Note: the PDK is modified. The flow below ran on IHP SG13G2 with a modified .lib file, in which the cells' delays, pin capacitances and power were randomly rescaled. The results are therefore not those of the original IHP SG13G2. The other PDK files (.lef, .gds, wire RC) are unchanged.

File: config.mk
export PLATFORM = ihp-sg13g2
export DESIGN_NAME = redmule_zbuf_ctrl
export DESIGN_NICKNAME = d
export VERILOG_FILES = /design/src/rtl/redmule_pkg.sv /design/src/rtl/redmule_zbuf_mem.sv /design/src/rtl/redmule_zbuf_ctrl.sv
export SDC_FILE = /design/constraint.sdc
export NUM_CORES = 1
export LEC_CHECK = 0
export ABC_AREA = 1
export BUFFER_PORTS_ARGS = -buffer_cell sg13g2_buf_2
export CAP_MARGIN = 20
export CELL_PAD_IN_SITES_DETAIL_PLACEMENT = 1
export CELL_PAD_IN_SITES_GLOBAL_PLACEMENT = 2
export CORE_MARGIN = 30
export CORE_UTILIZATION = 41
export DETAILED_ROUTE_END_ITERATION = 7
export LIB_FILES = /design/modified/sg13g2_stdcell_typ_1p20V_25C.lib
export PLACE_DENSITY_LB_ADDON = 0.3
export SLEW_MARGIN = 10
export SYNTH_ARGS = -nofsm -noshare
export SYNTH_HDL_FRONTEND = slang
export SYNTH_SLANG_ARGS = --single-unit
File: constraint.sdc
create_clock -name clk_i -period 2.1 [get_ports clk_i]
set_clock_uncertainty 0.2 [all_clocks]
set_input_delay 0.21 -clock clk_i [delete_from_list [all_inputs] [get_ports clk_i]]
set_output_delay 0.21 -clock clk_i [all_outputs]
set_load 0.03 [all_outputs]
File: src/rtl/redmule_pkg.sv
// RedMulE shared types: Z buffer flags and Z buffer control states.
// Imported by the Z buffer control slice.
package redmule_pkg;

    typedef struct packed {
        logic full;
        logic empty;
    } z_buffer_flgs_t;

    typedef enum logic [1:0] {
        FILL,
        FULL,
        DRAIN,
        DONE
    } zbuf_state_e;

endpackage

File: src/rtl/redmule_zbuf_mem.sv
// Z buffer storage: flop array, one write port, one registered read port.
// Array contents are not reset; only the read register is.
module redmule_zbuf_mem #(
    parameter int unsigned Width = 8,
    parameter int unsigned RowW  = 64,
    parameter int unsigned AW    = $clog2(Width)
) (
    input  logic            clk_i,
    input  logic            rst_ni,
    input  logic            clear_i,
    input  logic            we_i,
    input  logic [AW-1:0]   waddr_i,
    input  logic [RowW-1:0] wdata_i,
    input  logic            re_i,
    input  logic [AW-1:0]   raddr_i,
    output logic [RowW-1:0] rdata_o
);

    logic [RowW-1:0] mem_q [Width];
    logic [RowW-1:0] rdata_q;

    // Row write from the engine.
    always_ff @(posedge clk_i) begin
        if (we_i) begin
            mem_q[waddr_i] <= wdata_i;
        end
    end

    // Registered read; holds its value when no read is requested.
    always_ff @(posedge clk_i or negedge rst_ni) begin
        if (!rst_ni) begin
            rdata_q <= '0;
        end else if (clear_i) begin
            rdata_q <= '0;
        end else if (re_i) begin
            rdata_q <= mem_q[raddr_i];
        end
    end

    assign rdata_o = rdata_q;

endmodule

File: src/rtl/redmule_zbuf_ctrl.sv
// Z output buffer control: fills rows from the engine, then drains the
// tile to the Z streamer over valid/ready and pulses empty when done.
module redmule_zbuf_ctrl
    import redmule_pkg::*;
#(
    parameter int unsigned Width  = 8,
    parameter int unsigned Height = 4,
    parameter int unsigned DW     = 16,
    parameter int unsigned CW     = $clog2(Width + 1)
) (
    input  logic                 clk_i,
    input  logic                 rst_ni,
    input  logic                 clear_i,
    input  logic                 clk_en_i,
    input  logic                 fill_i,
    input  logic [Height*DW-1:0] fill_data_i,
    input  logic [CW-1:0]        rows_i,
    input  logic                 storing_i,
    output logic                 out_valid_o,
    input  logic                 out_ready_i,
    output logic [Height*DW-1:0] out_data_o,
    output logic                 out_last_o,
    output z_buffer_flgs_t       flgs_o,
    output logic                 overflow_o
);

    localparam int unsigned AW   = $clog2(Width);
    localparam int unsigned RowW = Height * DW;

    zbuf_state_e   state_q;
    logic [CW-1:0] wr_cnt_q;
    logic [CW-1:0] rd_cnt_q;
    logic [CW-1:0] lim_q;
    logic          full_q;
    logic          empty_q;
    logic          valid_q;
    logic          last_q;
    logic          ovf_q;

    logic [CW-1:0] rows_eff;
    logic [CW-1:0] lim_cur;
    logic          fill_acc;
    logic          we;
    logic          rd_start;
    logic          rd_adv;
    logic          re;
    logic [AW-1:0] raddr;

    // Out-of-range row counts mean a full tile.
    assign rows_eff = (rows_i == '0 || rows_i > CW'(Width))
                    ? CW'(Width) : rows_i;
    // The first write of a tile sees rows_i directly.
    assign lim_cur  = (wr_cnt_q == '0) ? rows_eff : lim_q;
    assign fill_acc = fill_i & clk_en_i;
    assign we       = fill_acc & (state_q == FILL) & ~clear_i;
    assign rd_start = (state_q == FULL) & storing_i;
    assign rd_adv   = (state_q == DRAIN) & out_ready_i & ~last_q;
    assign re       = rd_start | rd_adv;
    assign raddr    = rd_start ? '0 : AW'(rd_cnt_q + CW'(1));

    redmule_zbuf_mem #(
        .Width (Width),
        .RowW  (RowW)
    ) i_mem (
        .clk_i   (clk_i),
        .rst_ni  (rst_ni),
        .clear_i (clear_i),
        .we_i    (we),
        .waddr_i (wr_cnt_q[AW-1:0]),
        .wdata_i (fill_data_i),
        .re_i    (re),
        .raddr_i (raddr),
        .rdata_o (out_data_o)
    );

    // Tile FSM, counters and registered flags.
    always_ff @(posedge clk_i or negedge rst_ni) begin
        if (!rst_ni) begin
            state_q  <= FILL;
            wr_cnt_q <= '0;
            rd_cnt_q <= '0;
            lim_q    <= '0;
            full_q   <= 1'b0;
            empty_q  <= 1'b0;
            valid_q  <= 1'b0;
            last_q   <= 1'b0;
            ovf_q    <= 1'b0;
        end else if (clear_i) begin
            state_q  <= FILL;
            wr_cnt_q <= '0;
            rd_cnt_q <= '0;
            lim_q    <= '0;
            full_q   <= 1'b0;
            empty_q  <= 1'b0;
            valid_q  <= 1'b0;
            last_q   <= 1'b0;
            ovf_q    <= 1'b0;
        end else begin
            ovf_q <= fill_acc & (state_q != FILL);
            unique case (state_q)
                FILL: begin
                    if (fill_acc) begin
                        wr_cnt_q <= wr_cnt_q + CW'(1);
                        if (wr_cnt_q == '0) begin
                            lim_q <= rows_eff;
                        end
                        if (wr_cnt_q == lim_cur - CW'(1)) begin
                            state_q <= FULL;
                            full_q  <= 1'b1;
                        end
                    end
                end
                FULL: begin
                    if (storing_i) begin
                        state_q  <= DRAIN;
                        rd_cnt_q <= '0;
                        valid_q  <= 1'b1;
                        last_q   <= (lim_q == CW'(1));
                    end
                end
                DRAIN: begin
                    if (out_ready_i) begin
                        if (last_q) begin
                            state_q <= DONE;
                            valid_q <= 1'b0;
                            last_q  <= 1'b0;
                            full_q  <= 1'b0;
                            empty_q <= 1'b1;
                        end else begin
                            rd_cnt_q <= rd_cnt_q + CW'(1);
                            last_q   <= (rd_cnt_q + CW'(1)
                                         == lim_q - CW'(1));
                        end
                    end
                end
                DONE: begin
                    state_q  <= FILL;
                    empty_q  <= 1'b0;
                    wr_cnt_q <= '0;
                    rd_cnt_q <= '0;
                end
            endcase
        end
    end

    assign out_valid_o  = valid_q;
    assign out_last_o   = last_q;
    assign overflow_o   = ovf_q;
    assign flgs_o.full  = full_q;
    assign flgs_o.empty = empty_q;

endmodule

File: ihp-sg13g2_excerpts/config.mk
# Excerpt of ihp-sg13g2/config.mk
# A value set with ?= is a default, which the design's own settings replace.
export DONT_USE_CELLS += \
sg13g2_lgcp_1 \
sg13g2_sighold \
sg13g2_slgcp_1 \
sg13g2_dfrbp_2
export IO_PLACER_V ?= Metal2
export IO_PLACER_H ?= Metal3
export CORE_MARGIN ?= 17.5
export PLACE_DENSITY ?= 0.65
export MIN_ROUTING_LAYER    ?= Metal2
export MAX_ROUTING_LAYER    ?= Metal5
File: ihp-sg13g2_excerpts/tech.lef
# Excerpt of ihp-sg13g2/lef/sg13g2_tech.lef
LAYER Metal2
  TYPE ROUTING ;
  DIRECTION VERTICAL ;
  PITCH 0.48 ;
  WIDTH 0.20 ;
END Metal2
LAYER Metal3
  TYPE ROUTING ;
  DIRECTION HORIZONTAL ;
  PITCH 0.42 ;
  WIDTH 0.20 ;
END Metal3
LAYER Metal4
  TYPE ROUTING ;
  DIRECTION VERTICAL ;
  PITCH 0.48 ;
  WIDTH 0.20 ;
END Metal4
LAYER Metal5
  TYPE ROUTING ;
  DIRECTION HORIZONTAL ;
  PITCH 0.42 ;
  WIDTH 0.20 ;
END Metal5
# Excerpt of ihp-sg13g2/lef/sg13g2_stdcell.lef
SITE CoreSite
  CLASS CORE ;
  SIZE 0.48 BY 3.78 ;
END CoreSite
File: ihp-sg13g2_excerpts/setRC.tcl
# Excerpt of ihp-sg13g2/setRC.tcl
# kohm/um and pF/um, for estimates until the routed wires are extracted.
set_layer_rc -layer Metal2 -resistance 2.53519E-03 -capacitance 1.69121E-04
set_layer_rc -layer Metal3 -resistance 1.54329E-03 -capacitance 1.82832E-04
set_layer_rc -layer Metal4 -resistance 6.31424E-04 -capacitance 1.66454E-04
set_layer_rc -layer Metal5 -resistance 6.84051E-04 -capacitance 8.57431E-05
set_wire_rc -signal -resistance 2.07259E-03 -capacitance 1.73072E-04
set_wire_rc -clock -resistance 2.48603E-03 -capacitance 1.44812E-04
File: ihp-sg13g2_excerpts/modified/cells.lib
/* modified .lib: these are not the original PDK's values */
/* Excerpt of the modified library that the flow read. It holds, for a selection of cell families,
   the type with the most instances after synthesis (run 1). It also covers part of the worst setup
   path after layout (run 1). Delay tables are given for some arcs of that path, cut to the rows and
   columns near its slews and loads. The other tables are samples, cut to their first index points.
   Everything else is left out. */
/* /design/modified/sg13g2_stdcell_typ_1p20V_25C.lib (modified) */
library (sg13g2_stdcell_typ_1p20V_25C) {
  delay_model : table_lookup;
  capacitive_load_unit (1,pf);
  leakage_power_unit : "1pW";
  time_unit : "1ns";
  voltage_unit : "1V";
  nom_voltage : 1.2;
  power_lut_template (POWER_7x7ds1) {
    variable_1 : input_transition_time;
    variable_2 : total_output_net_capacitance;
  }
  lu_table_template (TIMING_DELAY_7x7ds1) {
    variable_1 : input_net_transition;
    variable_2 : total_output_net_capacitance;
  }
  power_lut_template (passive_POWER_7x1ds1) {
    variable_1 : input_transition_time;
  }
  cell (sg13g2_a21oi_1) {
    area : 9.072;
    cell_leakage_power : 87.0025;
    pin (Y) {
      direction : "output";
      function : "!((A1*A2)+B1)";
      timing () {
        related_pin : "A1";
        timing_sense : negative_unate;
        timing_type : combinational;
        cell_rise (TIMING_DELAY_7x7ds1) {
          index_1 ("0.0186, 0.0966, 0.174");
          index_2 ("0.001, 0.0234, 0.039");
          values ( \
            "0.0605142, 0.230527, 0.346669", \
            "0.0937157, 0.272399, 0.389089", \
            "0.11189, 0.307603, 0.425777" \
          );
        }
      }
    }
    pin (A1) {
      direction : "input";
      capacitance : 0.00328517;
    }
    pin (A2) {
      direction : "input";
      capacitance : 0.00332394;
    }
    pin (B1) {
      direction : "input";
      capacitance : 0.00313734;
    }
  }
  cell (sg13g2_buf_1) {
    area : 7.2576;
    pin (X) {
      direction : "output";
      function : "A";
      timing () {
        related_pin : "A";
        timing_sense : positive_unate;
        timing_type : combinational;
        cell_rise (TIMING_DELAY_7x7ds1) {
          index_1 ("0.0186, 0.0966, 0.174");
          index_2 ("0.001, 0.0234");
          values ( \
            "0.0581501, 0.134919", \
            "0.0970799, 0.174597", \
            "0.121432, 0.199811" \
          );
        }
      }
    }
    pin (A) {
      direction : "input";
      capacitance : 0.0024671;
    }
  }
  cell (sg13g2_buf_4) {
    area : 14.5152;
    cell_leakage_power : 401.451;
    pin (X) {
      direction : "output";
      function : "A";
    }
    pin (A) {
      direction : "input";
      capacitance : 0.00403534;
    }
  }
  cell (sg13g2_dfrbpq_1) {
    area : 48.9888;
    cell_leakage_power : 673.881;
    pin (Q) {
      direction : "output";
      function : "IQ";
    }
    pin (CLK) {
      direction : "input";
      capacitance : 0.00271429;
      internal_power () {
        rise_power (passive_POWER_7x1ds1) {
          index_1 ("0.0186, 0.0966");
          values ( \
            "0.0111573, 0.0107671" \
          );
        }
      }
    }
    pin (D) {
      direction : "input";
      capacitance : 0.00139123;
    }
    pin (RESET_B) {
      direction : "input";
      capacitance : 0.00498493;
    }
    ff (IQ,IQN) {
      clear : "RESET_B'";
      clocked_on : "CLK";
      next_state : "D";
    }
  }
  cell (sg13g2_dfrbpq_2) {
    area : 50.8032;
    pin (Q) {
      direction : "output";
      function : "IQ";
      timing () {
        related_pin : "CLK";
        timing_sense : non_unate;
        timing_type : rising_edge;
        cell_rise (TIMING_DELAY_7x7ds1) {
          index_1 ("0.0186, 0.0966");
          index_2 ("0.001, 0.0468");
          values ( \
            "0.267966, 0.382792", \
            "0.328045, 0.442856" \
          );
        }
      }
    }
    pin (CLK) {
      direction : "input";
      capacitance : 0.00272348;
    }
    pin (D) {
      direction : "input";
      capacitance : 0.00139481;
    }
    pin (RESET_B) {
      direction : "input";
      capacitance : 0.00502811;
    }
    ff (IQ,IQN) {
      clear : "RESET_B'";
      clocked_on : "CLK";
      next_state : "D";
    }
  }
  cell (sg13g2_inv_1) {
    area : 5.4432;
    cell_leakage_power : 52.2927;
    pin (Y) {
      direction : "output";
      function : "!(A)";
    }
    pin (A) {
      direction : "input";
      capacitance : 0.00387106;
    }
  }
  cell (sg13g2_inv_2) {
    area : 7.2576;
    pin (Y) {
      direction : "output";
      function : "!(A)";
      timing () {
        related_pin : "A";
        timing_sense : negative_unate;
        timing_type : combinational;
        cell_fall (TIMING_DELAY_7x7ds1) {
          index_1 ("0.0186, 0.0966, 0.174");
          index_2 ("0.001, 0.0468");
          values ( \
            "0.0276845, 0.114667", \
            "0.054749, 0.187598", \
            "0.0687395, 0.241904" \
          );
        }
      }
    }
    pin (A) {
      direction : "input";
      capacitance : 0.00766109;
    }
  }
  cell (sg13g2_nand2_1) {
    area : 7.2576;
    cell_leakage_power : 67.4338;
    pin (Y) {
      direction : "output";
      function : "!(A*B)";
      internal_power () {
        related_pin : "B";
        rise_power (POWER_7x7ds1) {
          index_1 ("0.0186, 0.0966, 0.174");
          index_2 ("0.001, 0.0234, 0.039");
          values ( \
            "0.00272377, 0.00292979, 0.00289532", \
            "0.00251076, 0.00273971, 0.00274696", \
            "0.00267321, 0.0026536, 0.00270541" \
          );
        }
      }
    }
    pin (A) {
      direction : "input";
      capacitance : 0.0034054;
    }
    pin (B) {
      direction : "input";
      capacitance : 0.00351418;
    }
  }
  cell (sg13g2_nand2b_1) {
    area : 9.072;
    pin (Y) {
      direction : "output";
      function : "!(!A_N*B)";
      timing () {
        related_pin : "A_N";
        timing_sense : positive_unate;
        timing_type : combinational;
        cell_fall (TIMING_DELAY_7x7ds1) {
          index_1 ("0.0186, 0.0966");
          index_2 ("0.001, 0.0234, 0.039");
          values ( \
            "0.0676623, 0.171381, 0.240586", \
            "0.102447, 0.206806, 0.276178" \
          );
        }
      }
    }
    pin (A_N) {
      direction : "input";
      capacitance : 0.00264577;
    }
    pin (B) {
      direction : "input";
      capacitance : 0.00356994;
    }
  }
  cell (sg13g2_nand3_1) {
    area : 9.072;
    pin (Y) {
      direction : "output";
      function : "!(A*B*C)";
      timing () {
        related_pin : "A";
        timing_sense : negative_unate;
        timing_type : combinational;
        cell_fall (TIMING_DELAY_7x7ds1) {
          index_1 ("0.0186, 0.0966, 0.174");
          index_2 ("0.001, 0.0234");
          values ( \
            "0.047444, 0.194662", \
            "0.0749742, 0.234447", \
            "0.0924839, 0.272515" \
          );
        }
      }
    }
    pin (A) {
      direction : "input";
      capacitance : 0.00339813;
    }
    pin (B) {
      direction : "input";
      capacitance : 0.0035512;
    }
    pin (C) {
      direction : "input";
      capacitance : 0.00351542;
    }
  }
  cell (sg13g2_nor2_2) {
    area : 10.8864;
    pin (Y) {
      direction : "output";
      function : "!(A+B)";
      timing () {
        related_pin : "B";
        timing_sense : negative_unate;
        timing_type : combinational;
        cell_rise (TIMING_DELAY_7x7ds1) {
          index_1 ("0.0186, 0.0966");
          index_2 ("0.001, 0.0234, 0.039");
          values ( \
            "0.0326139, 0.104283, 0.152224", \
            "0.0541641, 0.139904, 0.188921" \
          );
        }
      }
    }
    pin (A) {
      direction : "input";
      capacitance : 0.00789252;
    }
    pin (B) {
      direction : "input";
      capacitance : 0.00762188;
    }
  }
  cell (sg13g2_nor2b_1) {
    area : 9.072;
    cell_leakage_power : 152.402;
    pin (Y) {
      direction : "output";
      function : "!(A+!B_N)";
    }
    pin (A) {
      direction : "input";
      capacitance : 0.00397593;
    }
    pin (B_N) {
      direction : "input";
      capacitance : 0.00308166;
    }
  }
  cell (sg13g2_o21ai_1) {
    area : 9.072;
    cell_leakage_power : 101.312;
    pin (Y) {
      direction : "output";
      function : "!((A1+A2)*B1)";
      timing () {
        related_pin : "A2";
        timing_sense : negative_unate;
        timing_type : combinational;
        cell_fall (TIMING_DELAY_7x7ds1) {
          index_1 ("0.0186, 0.0966, 0.174");
          index_2 ("0.001, 0.0234");
          values ( \
            "0.0495462, 0.168428", \
            "0.0788327, 0.212614", \
            "0.0948418, 0.249042" \
          );
        }
      }
      internal_power () {
        related_pin : "B1";
        rise_power (POWER_7x7ds1) {
          index_1 ("0.0186, 0.0966");
          index_2 ("0.001, 0.0234");
          values ( \
            "0.0024166, 0.00314943", \
            "0.00219775, 0.00281263" \
          );
        }
      }
    }
    pin (A1) {
      direction : "input";
      capacitance : 0.00343898;
    }
    pin (A2) {
      direction : "input";
      capacitance : 0.00340741;
    }
    pin (B1) {
      direction : "input";
      capacitance : 0.00327382;
    }
  }
  cell (sg13g2_tiehi) {
    area : 7.2576;
    cell_leakage_power : 56.9048;
    pin (L_HI) {
      direction : "output";
      function : "1";
    }
  }
  cell (sg13g2_xnor2_1) {
    area : 14.5152;
    cell_leakage_power : 177.238;
    pin (Y) {
      direction : "output";
      function : "!(A^B)";
      timing () {
        related_pin : "A";
        timing_sense : non_unate;
        timing_type : combinational;
        cell_rise (TIMING_DELAY_7x7ds1) {
          index_1 ("0.0186, 0.0966");
          index_2 ("0.001, 0.0234, 0.039");
          values ( \
            "0.0913854, 0.313177, 0.464263", \
            "0.137656, 0.367219, 0.518917" \
          );
        }
      }
    }
    pin (A) {
      direction : "input";
      capacitance : 0.00657749;
    }
    pin (B) {
      direction : "input";
      capacitance : 0.00595332;
    }
  }
}
The following results are with the modified .lib, not the original.
* Use of the excerpt's cells after synthesis (run 1)
** Cells by type
- nand2_1 :: number 740, area 5370.6 um^2
- o21ai_1 :: number 719, area 6522.8 um^2
- dfrbpq_1 :: number 595, area 29148.3 um^2
- nand2b_1 :: number 389, area 3529.0 um^2
- nand3_1 :: number 217, area 1968.6 um^2
- inv_1 :: number 150, area 816.5 um^2
- buf_4 :: number 113, area 1640.2 um^2
- a21oi_1 :: number 71, area 644.1 um^2
- nor2b_1 :: number 65, area 589.7 um^2
- buf_1 :: number 25, area 181.4 um^2
- nor2_2 :: number 7, area 76.2 um^2
- inv_2 :: number 6, area 43.5 um^2
- xnor2_1 :: number 5, area 72.6 um^2
- tiehi :: number 1, area 7.3 um^2
- types not in the excerpt (11) :: number 157, area 2338.8 um^2
- total :: number 3260, area 52949.6 um^2

* Cell delays on the worst setup path of the routed design (run 1)
Extracted parasitics: loads include the wires, and delays are computed at the effective capacitance, not at the whole load.
** Start of the path
- Path kind :: register -> register
- Launch clock arrival :: 0.4243 ns
** Arcs
- dfrbpq_2 :: timing arc CLK->Q, edge in and out rise->rise, input wire delay 0.0000 ns, input slew 0.0287 ns, fanout 2, load capacitance 0.0215 pF, arc delay 0.3270 ns, output arrival 0.7512 ns
- inv_2 :: timing arc A->Y, edge in and out rise->fall, input wire delay 0.0002 ns, input slew 0.0890 ns, fanout 2, load capacitance 0.0075 pF, arc delay 0.0703 ns, output arrival 0.8217 ns
- o21ai_1 :: timing arc A2->Y, edge in and out fall->rise, input wire delay 0.0000 ns, input slew 0.0461 ns, fanout 1, load capacitance 0.0096 pF, arc delay 0.1643 ns, output arrival 0.9861 ns
- nand2_2 :: timing arc A->Y, edge in and out rise->fall, input wire delay 0.0001 ns, input slew 0.1611 ns, fanout 2, load capacitance 0.0168 pF, arc delay 0.1156 ns, output arrival 1.1018 ns
- nor2_2 :: timing arc B->Y, edge in and out fall->rise, input wire delay 0.0002 ns, input slew 0.0882 ns, fanout 2, load capacitance 0.0283 pF, arc delay 0.1510 ns, output arrival 1.2530 ns
- buf_8 :: timing arc A->X, edge in and out rise->rise, input wire delay 0.0005 ns, input slew 0.1414 ns, fanout 4, load capacitance 0.0809 pF, arc delay 0.1622 ns, output arrival 1.4157 ns
- buf_8 :: timing arc A->X, edge in and out rise->rise, input wire delay 0.0025 ns, input slew 0.0654 ns, fanout 4, load capacitance 0.0518 pF, arc delay 0.1152 ns, output arrival 1.5334 ns
- buf_8 :: timing arc A->X, edge in and out rise->rise, input wire delay 0.0005 ns, input slew 0.0459 ns, fanout 2, load capacitance 0.0226 pF, arc delay 0.0907 ns, output arrival 1.6245 ns
- buf_4 :: timing arc A->X, edge in and out rise->rise, input wire delay 0.0005 ns, input slew 0.0298 ns, fanout 8, load capacitance 0.0407 pF, arc delay 0.1277 ns, output arrival 1.7528 ns
- buf_1 :: timing arc A->X, edge in and out rise->rise, input wire delay 0.0003 ns, input slew 0.0650 ns, fanout 1, load capacitance 0.0062 pF, arc delay 0.0991 ns, output arrival 1.8521 ns
- o21ai_1 :: timing arc A2->Y, edge in and out rise->fall, input wire delay 0.0001 ns, input slew 0.0417 ns, fanout 1, load capacitance 0.0042 pF, arc delay 0.0760 ns, output arrival 1.9282 ns
- nand2b_1 :: timing arc A_N->Y, edge in and out fall->fall, input wire delay 0.0000 ns, input slew 0.0702 ns, fanout 1, load capacitance 0.0053 pF, arc delay 0.1106 ns, output arrival 2.0388 ns
- nand3_1 :: timing arc A->Y, edge in and out fall->rise, input wire delay 0.0000 ns, input slew 0.0516 ns, fanout 1, load capacitance 0.0097 pF, arc delay 0.0685 ns, output arrival 2.1073 ns
- nand3_1 :: timing arc A->Y, edge in and out rise->fall, input wire delay 0.0001 ns, input slew 0.0740 ns, fanout 1, load capacitance 0.0087 pF, arc delay 0.1205 ns, output arrival 2.2280 ns
- nand2_1 :: timing arc A->Y, edge in and out fall->rise, input wire delay 0.0001 ns, input slew 0.1075 ns, fanout 1, load capacitance 0.0030 pF, arc delay 0.0576 ns, output arrival 2.2856 ns
** End of the path
- Arrival :: 2.2857 ns
- Required time :: 2.1351 ns
- Slack :: -0.1506 ns

The following results are with the modified .lib, not the original.
==> metrics.md, run 1 <==
| Metric | Value |
|---|---|
| GR Util All Layers | 0.0867 |
| Starting Density | 0.411 |
| GPL Wtd Cong | ~0.49 |
| Max FO, Critical Path | 8 |
| Synth Instances | between 3000 and 4000 |
| Fin. Hold Viols | 0 |
| Ant diodes | 0 |
| Tmin final | 2.25 ns |
| PortBufs | 143 |
| Slowest CP cell | dfrbpq_2 |
| Status | finished with violations |
| Final #Nets | 4561 |
| Max-fanout violation count | 1 |
| Max Cap Violations | 0 |
| Critical path data arrival time | 2.29 ns |
| Worst reg-to-reg path cell count | 14 |
| CP max stage delay | 0.33 ns |
| CP Class | reg2reg |
| DP HPWL | 89600 um |
| Synth cell types | 25 |
| Count of pins over their slew limit | 0 |
| Leakage power total | 3690 nW |
| Number of global-route vias before repair | roughly 26000 |
| Simple-gate share of the synthesized area | 0.225 |
| CP endpoint kind | register |
| Failing checks | fanout limit, setup timing |
| Reg2reg start | rd_cnt_q[0] |
| 1st-iter DRT viols | 915 |
| Critical path, cell by cell | inv_2 > o21ai_1 > nand2_2 > nor2_2 > buf_8 > buf_8 > buf_8 > buf_4 > buf_1 > o21ai_1 > nand2b_1 > nand3_1 > nand3_1 > nand2_1 |
| Die span in y | 419 um |
| Tap cells | 0 |
| Main combinational cell family by area after synthesis | simple AND/OR/NAND/NOR gates |
| Actual slew at the worst max-slew pin | 0.357 ns |
| Fin crit share | 1.07 |
| Layout cell share with drive strength beyond 1 | 0.200 |
| Most frequent CP cell | buf_8 |
| Core area | 129000 um^2 |
| Synth warn | 1 |
| Post-synthesis mux area share | 0 |
| CTS tree | done |
| Pwr dens | 594 nW/um^2 |
| Synthesized area | 52900 um^2 |
| Area growth, synth to finish | 44.5% |
| Worst hold stages | 7 |
| First-pass GRT wire length | between 150000 and 200000 um |
| Startpoint types | register |
| Hold_sp | fill_i |
| First-pass DRT Iterations | 5 |
| Post-Syn Area per Cell | about 16 um^2 |
| Register area share after synthesis | 0.550 |
| CTS Sinks | 595 |
| Max Fclk | 444 MHz |
| RSZ-0062 raised after global routing | yes |
| FF-to-FF End | i_mem.rdata_o[58] |
| Via Count | 24500 |
| Total grt overflow | 0 |
| XOR/XNOR Fraction of Synth Area | 0.00219 |
| Clock-pin slew on the worst setup and hold paths | 0.03 ns |
| Fin util | 0.593 |
| Clk buf depth | 3 |
| Rel. slew slack | 0.858 |
| Vias/cell | around 5.5 |
| Clk root buf | buf_16 |
| I/O pins | 144 |
| Antenna violations before repair | 1 |
| Most frequent cells in the layout | o21ai_1, nand2_1, dfrbpq_1, tiehi, nand2b_1 |
| Maximum vdd drop | 15.6 mV |
| CTS buffer count | 92 |
| Endpoints failing setup | 107 |
| Synth Register Bits | 595 |
| Compound-cell area share of the yosys netlist | 0.136 |
| Routed WL per cell | 28.0 um |
| R2r setup slk | -0.15 ns |
| H-tree levels | 4 |
| Largest net degree at the start of global routing | 17 |
| Row cnt | 95 |
| Commonest non-fill, non-tap cell in the layout | o21ai_1 |
| Final WS setup | -0.151 ns |
| Worst Hold Path EP | lim_q[3] |
| Crit. Startpoint | rd_cnt_q[0] |
| Worst-skew pair later-pin latency | 0.42 ns |
| Hold Path Class | in2reg |
| Worst path required time | 2.14 ns |
| Die Wd | 419 um |
| Worst slack, placed | -0.580 ns |
| Final wirelength | approximately 130000 um |
| DRC viols | 0 |
| Die area | 176000 um^2 |
| Post-DRT Antenna Nets | 0 |
## cells by family (layout without fill, tap and decap cells)
family / after synthesis / after routing
AO/OA/AOI/OAI: 791 / 791
AND/OR/NAND/NOR: 1460 / 1460
other: 1 / 512
flip-flops: 595 / 595
XOR/XNOR: 8 / 8
buffers and inverters: 405 / 1124
## how the worst max path moves through the flow
stage                               endpoint  slack (ns)
after floorplan            i_mem.rdata_o[18]        0.20
after global placement    i_mem.mem_q[4][25]       -0.11
after detailed placement   i_mem.rdata_o[36]       -0.58
after CTS                   i_mem.rdata_o[8]       -0.11
after global routing       i_mem.rdata_o[58]       -0.30
final                      i_mem.rdata_o[58]       -0.15
## flip-flops by register name, indices dropped and copies added (netlist names)
| register | count |
|---|---|
| i_mem.mem_q | 512 |
| i_mem.rdata_o | 64 |
| lim_q | 4 |
| rd_cnt_q | 4 |
| wr_cnt_q | 4 |
| state_q | 2 |
| empty_q | 1 |
| full_q | 1 |
| out_last_o | 1 |
| out_valid_o | 1 |
| overflow_o | 1 |
## worst max-delay path, delay by kind of cell, from the launching register on
kind                   cells  cell delay, ns
DFF                        1            0.33
and+or+nand+nor            6            0.63
buffers and inverters      6            0.67
AOI/OAI and AO/OA          2            0.24
## per-stage QoR
| step | area [um^2] | instances | setup TNS (ns) | hold slack, ns | power (W) |
|---|---|---|---|---|---|
| after floorplan | 56700 | 3771 | 0 | 0.148 | 0.0281 |
| after global placement | 61600 | 4194 | -7.36 | 0.222 | 0.0317 |
| after detailed placement | 61600 | 4201 | -28.52 | 0.229 | 0.0320 |
| after CTS | 68300 | 4389 | -2.88 | 0.0662 | 0.0445 |
| after global routing | 76500 | 4490 | -65.14 | 0.105 | 0.0473 |
| final | 76500 | 4490 | -4.42 | 0.139 | 0.0455 |
## cell usage after synthesis
| cell | n | area, um^2 |
|---|---|---|
| nor2_1 | 17 | 123 |
| xnor2_1 | 5 | 72.6 |
| nand2_2 | 14 | 152 |
| buf_4 | 113 | 1640 |
| o21ai_1 | 719 | 6520 |
| nor2_2 | 7 | 76.2 |
| inv_4 | 2 | 21.8 |
| buf_8 | 51 | 1200 |
| buf_1 | 25 | 181 |
| buf_16 | 4 | 181 |
| nor2b_1 | 65 | 590 |
| tiehi | 1 | 7.26 |
| inv_1 | 150 | 816 |
| nand3_1 | 217 | 1970 |
| nor2b_2 | 1 | 12.7 |
| nor3_1 | 9 | 81.6 |
| xor2_1 | 3 | 43.5 |
| a221oi_1 | 1 | 14.5 |
| a21oi_1 | 71 | 644 |
| nand2b_1 | 389 | 3530 |
| dfrbpq_1 | 595 | 29100 |
| buf_2 | 54 | 490 |
| nand2_1 | 740 | 5370 |
| inv_2 | 6 | 43.5 |
| nand2b_2 | 1 | 14.5 |
## power by group
group	total [W]	switching (W)	internal, W
sequential	0.0213	0.00131	0.0200
combinational	0.0121	0.00549	0.00657
clock	0.0122	0.00364	0.00851
total	0.0455	0.0104	0.0350
## layer usage
metal   vias to the layer above  share of wire  wire [um]  GRT usage
Metal1                    13100              -          -          -
Metal2                    11200           0.57      72200      0.213
Metal3                      203           0.42      52300      0.140
Metal4                        0          0.011       1380   0.000189
Metal5                        -              0          0          0
## timing repair
action                                  4_1_cts  5_1_grt
gates cloned                                  0        0
hold buffers                                 70        0
endpoints found under the hold margin        69        0
setup buffers                                20      111
endpoints found under the setup margin      461      513
gates resized for setup                     112      667
pin swaps                                    47       92
## final cells by class
type | instances | area (um^2)
repair buffers | 868 | 18500
flip-flops and latches | 595 | 29200
inverters | 158 | 893
fillers | 7951 | 52400
multi-input cells | 2259 | 19800
clock inverters | 1 | 10.9
clock buffers | 97 | 4400
tie cells | 512 | 3720
Power figures use the tool's default switching activity.
==> run 2: changes to the inputs <==
- RECOVER_POWER: not set -> 100
The following results are with the modified .lib, not the original.
==> run 2 against run 1 <==
Net effect:
- the run still ends with fanout limit, setup timing unresolved
- setup slack lost 0.0073 ns
- count of clock-buffer cells in the layout is the same
- sequential power is essentially flat
- register-to-register slack is essentially flat
- final cell count is the same
- design area shrank 0.33%
- non-clock buffer count is the same
- sequential share of layout area grew 0.13 points
- via count shrank 0.21%
- routed wire length is essentially flat
==> metrics.md, run 2 (same netlist as run 1, synthesis figures left out) <==
| Metric | Value |
|---|---|
| Number of global-route vias before repair | roughly 26000 |
| Vias/cell | 5.45 |
| Area growth, synth to finish | 44.0% |
| Failing checks | fanout limit, setup timing |
| Fin crit share | 1.08 |
| Die area | approximately 180000 um^2 |
| Hold_sp | fill_i |
| Worst hold stages | 7 |
| R2r setup slk | -0.16 ns |
| Register Area | a little under 30000 um^2 |
| Largest net degree at the start of global routing | 17 |
| Tmin final | 2.26 ns |
| Most frequent CP cell | buf_8 |
| Total grt overflow | 0 |
| Die span in y | ~420 um |
| GR Util All Layers | 0.0867 |
| Most frequent cells in the layout | o21ai_1, nand2_1, dfrbpq_1, tiehi, nand2b_1 |
| Maximum vdd drop | about 16 mV |
| Reg2reg start | rd_cnt_q[0] |
| Max Fclk | 443 MHz |
| Antenna violations before repair | 1 |
| GPL Wtd Cong | 0.492 |
| Final WS setup | -0.158 ns |
| Worst-skew pair later-pin latency | 0.42 ns |
| CTS tree | done |
| CTS Sinks | about 600 |
| CP Class | reg2reg |
| Max Cap Violations | 0 |
| Post-route insts no fill | 4490 |
| Tap cells | 0 |
| Core area | approximately 130000 um^2 |
| Pwr dens | 593 nW/um^2 |
| Critical path data arrival time | around 2.3 ns |
| First-pass DRT Iterations | 5 |
| Design area | around 76000 um^2 |
| Die Wd | 419 um |
| I/O pins | 144 |
| Ant diodes | 0 |
| Cell family with most CP delay | buffers and inverters |
| PortBufs | between 100 and 150 |
| FF-to-FF End | i_mem.rdata_o[58] |
| CP endpoint kind | register |
| Endpoints failing setup | slightly above 300 |
| First-pass GRT wire length | 181000 um |
| Rel. slew slack | 0.784 |
| Area of the multi-input gates | 19800 um^2 |
| Clk buf depth | 3 |
| Clk root buf | buf_16 |
| Max FFs per register | 512 |
| Actual slew at the worst max-slew pin | 0.540 ns |
| Starting Density | 0.411 |
| Fin util | 0.591 |
| Post-DRT Antenna Nets | 0 |
| Metal2 Routed Length | between 70000 and 80000 um |
| Placement-stage cell area | 61600 um^2 |
| Layout cell share with drive strength beyond 1 | 0.183 |
| CP max stage delay | 0.33 ns |
| Slowest CP cell | dfrbpq_2 |
| DRC viols | 0 |
| Metal4 WL | 1200 um |
| Largest Register | i_mem.mem_q |
| Worst reg-to-reg path cell count | 14 |
| Startpoint types | register |
| Count of pins over their slew limit | 0 |
| Max FO, Critical Path | 8 |
| CP bufs+invs | 6 |
| Placed insts | 4201 |
| Metal3 routed WL | 52300 um |
| H-tree levels | 4 |
| Worst path required time | 2.14 ns |
| Hold Path Class | in2reg |
| Via Count | ~24000 |
| DP HPWL | 89600 um |
| Routed WL per cell | 28.0 um |
| Final #Nets | roughly 4600 |
| RSZ-0062 raised after global routing | yes |
| Worst Hold Slack | 0.128 ns |
| Fin. Hold Viols | 0 |
| Leakage power total | 3690 nW |
| Clock-pin slew on the worst setup and hold paths | 0.03 ns |
| CTS buffer count | 92 |
| Filler cell count | 7979 |
| Commonest non-fill, non-tap cell in the layout | o21ai_1 |
| Max-fanout violation count | 1 |
| Worst Hold Path EP | lim_q[3] |
| Row cnt | 95 |
| 1st-iter DRT viols | 865 |
| Final wirelength | 126000 um |
| Status | finished with violations |
| Critical path, cell by cell | inv_2 > o21ai_1 > nand2_2 > nor2_2 > buf_8 > buf_8 > buf_8 > buf_4 > buf_1 > o21ai_1 > nand2b_1 > nand3_1 > nand3_1 > nand2_1 |
## run 2: cell count changes in the layout (fill, tap and decap cells not counted)
cell | before | now
buf_1 | 190 | 265
buf_2 | 211 | 142
buf_8 | 147 | 142
buf_16 | 323 | 322
nand2_1 | 641 | 642
nand2_2 | 113 | 112
nor2_1 | 11 | 12
nor2_2 | 13 | 12
## run 2: repair_timing
item                                    CTS  global route
setup buffers                            20           111
pin swaps                                47            92
hold buffers                             70             0
cloned                                    0             0
gates resized for setup                 112           667
endpoints found under the setup margin  461           513
hold endpoints to repair                 69             0
## run 2: worst max path at each step
| stage | start | end | cells after the start |
|---|---|---|---|
| 6_report | rd_cnt_q[0] | i_mem.rdata_o[58] | 14 |
| 5_1_grt | rd_cnt_q[0] | i_mem.rdata_o[58] | 14 |
| 4_1_cts | rd_cnt_q[0] | i_mem.rdata_o[8] | 13 |
| 3_5_place_dp | rd_cnt_q[1] | i_mem.rdata_o[36] | 15 |
| 3_3_place_gp | state_q[0] | i_mem.mem_q[4][25] | 10 |
| 2_1_floorplan | rd_cnt_q[0] | i_mem.rdata_o[18] | 15 |
## run 2: report_power, final
part / switching [W] / internal [W] / total [W]
logic: 0.00548 / 0.00637 / 0.0118
clock network: 0.00364 / 0.00851 / 0.0122
registers: 0.00130 / 0.0200 / 0.0213
total: 0.0104 / 0.0348 / 0.0453
## run 2: worst register-to-register path: cells and delay by family (launching register included)
| family | cells | stage delay [ns] |
|---|---|---|
| AO/OA/AOI/OAI | 2 | 0.24 |
| buffers and inverters | 6 | 0.67 |
| flip-flops | 1 | 0.33 |
| AND/OR/NAND/NOR | 6 | 0.63 |
## run 2: layout make-up
cell class / instances / area share
tie: 512 / 0.0487
clock inverter: 1 / 0.000143
sequential: 595 / 0.382
multi-input combinational: 2259 / 0.260
inverter: 158 / 0.0117
clock buffer: 97 / 0.0577
timing repair buffer: 868 / 0.239
## run 2: per-layer routing
layer,track usage,vias up,share of wire
Metal5,0,-,0
Metal1,-,13100,-
Metal3,0.140,184,0.42
Metal4,0.000189,0,0.0095
Metal2,0.213,11200,0.57
## run 2: stage by stage
step | setup slack (ns) | TNS [ns] | total power, W
2_1_floorplan | 0.203 | 0 | 0.0281
3_3_place_gp | -0.114 | -7.36 | 0.0317
3_5_place_dp | -0.580 | -28.52 | 0.0320
4_1_cts | -0.112 | -2.88 | 0.0445
5_1_grt | -0.295 | -92.45 | 0.0471
6_report | -0.158 | -10.49 | 0.0453
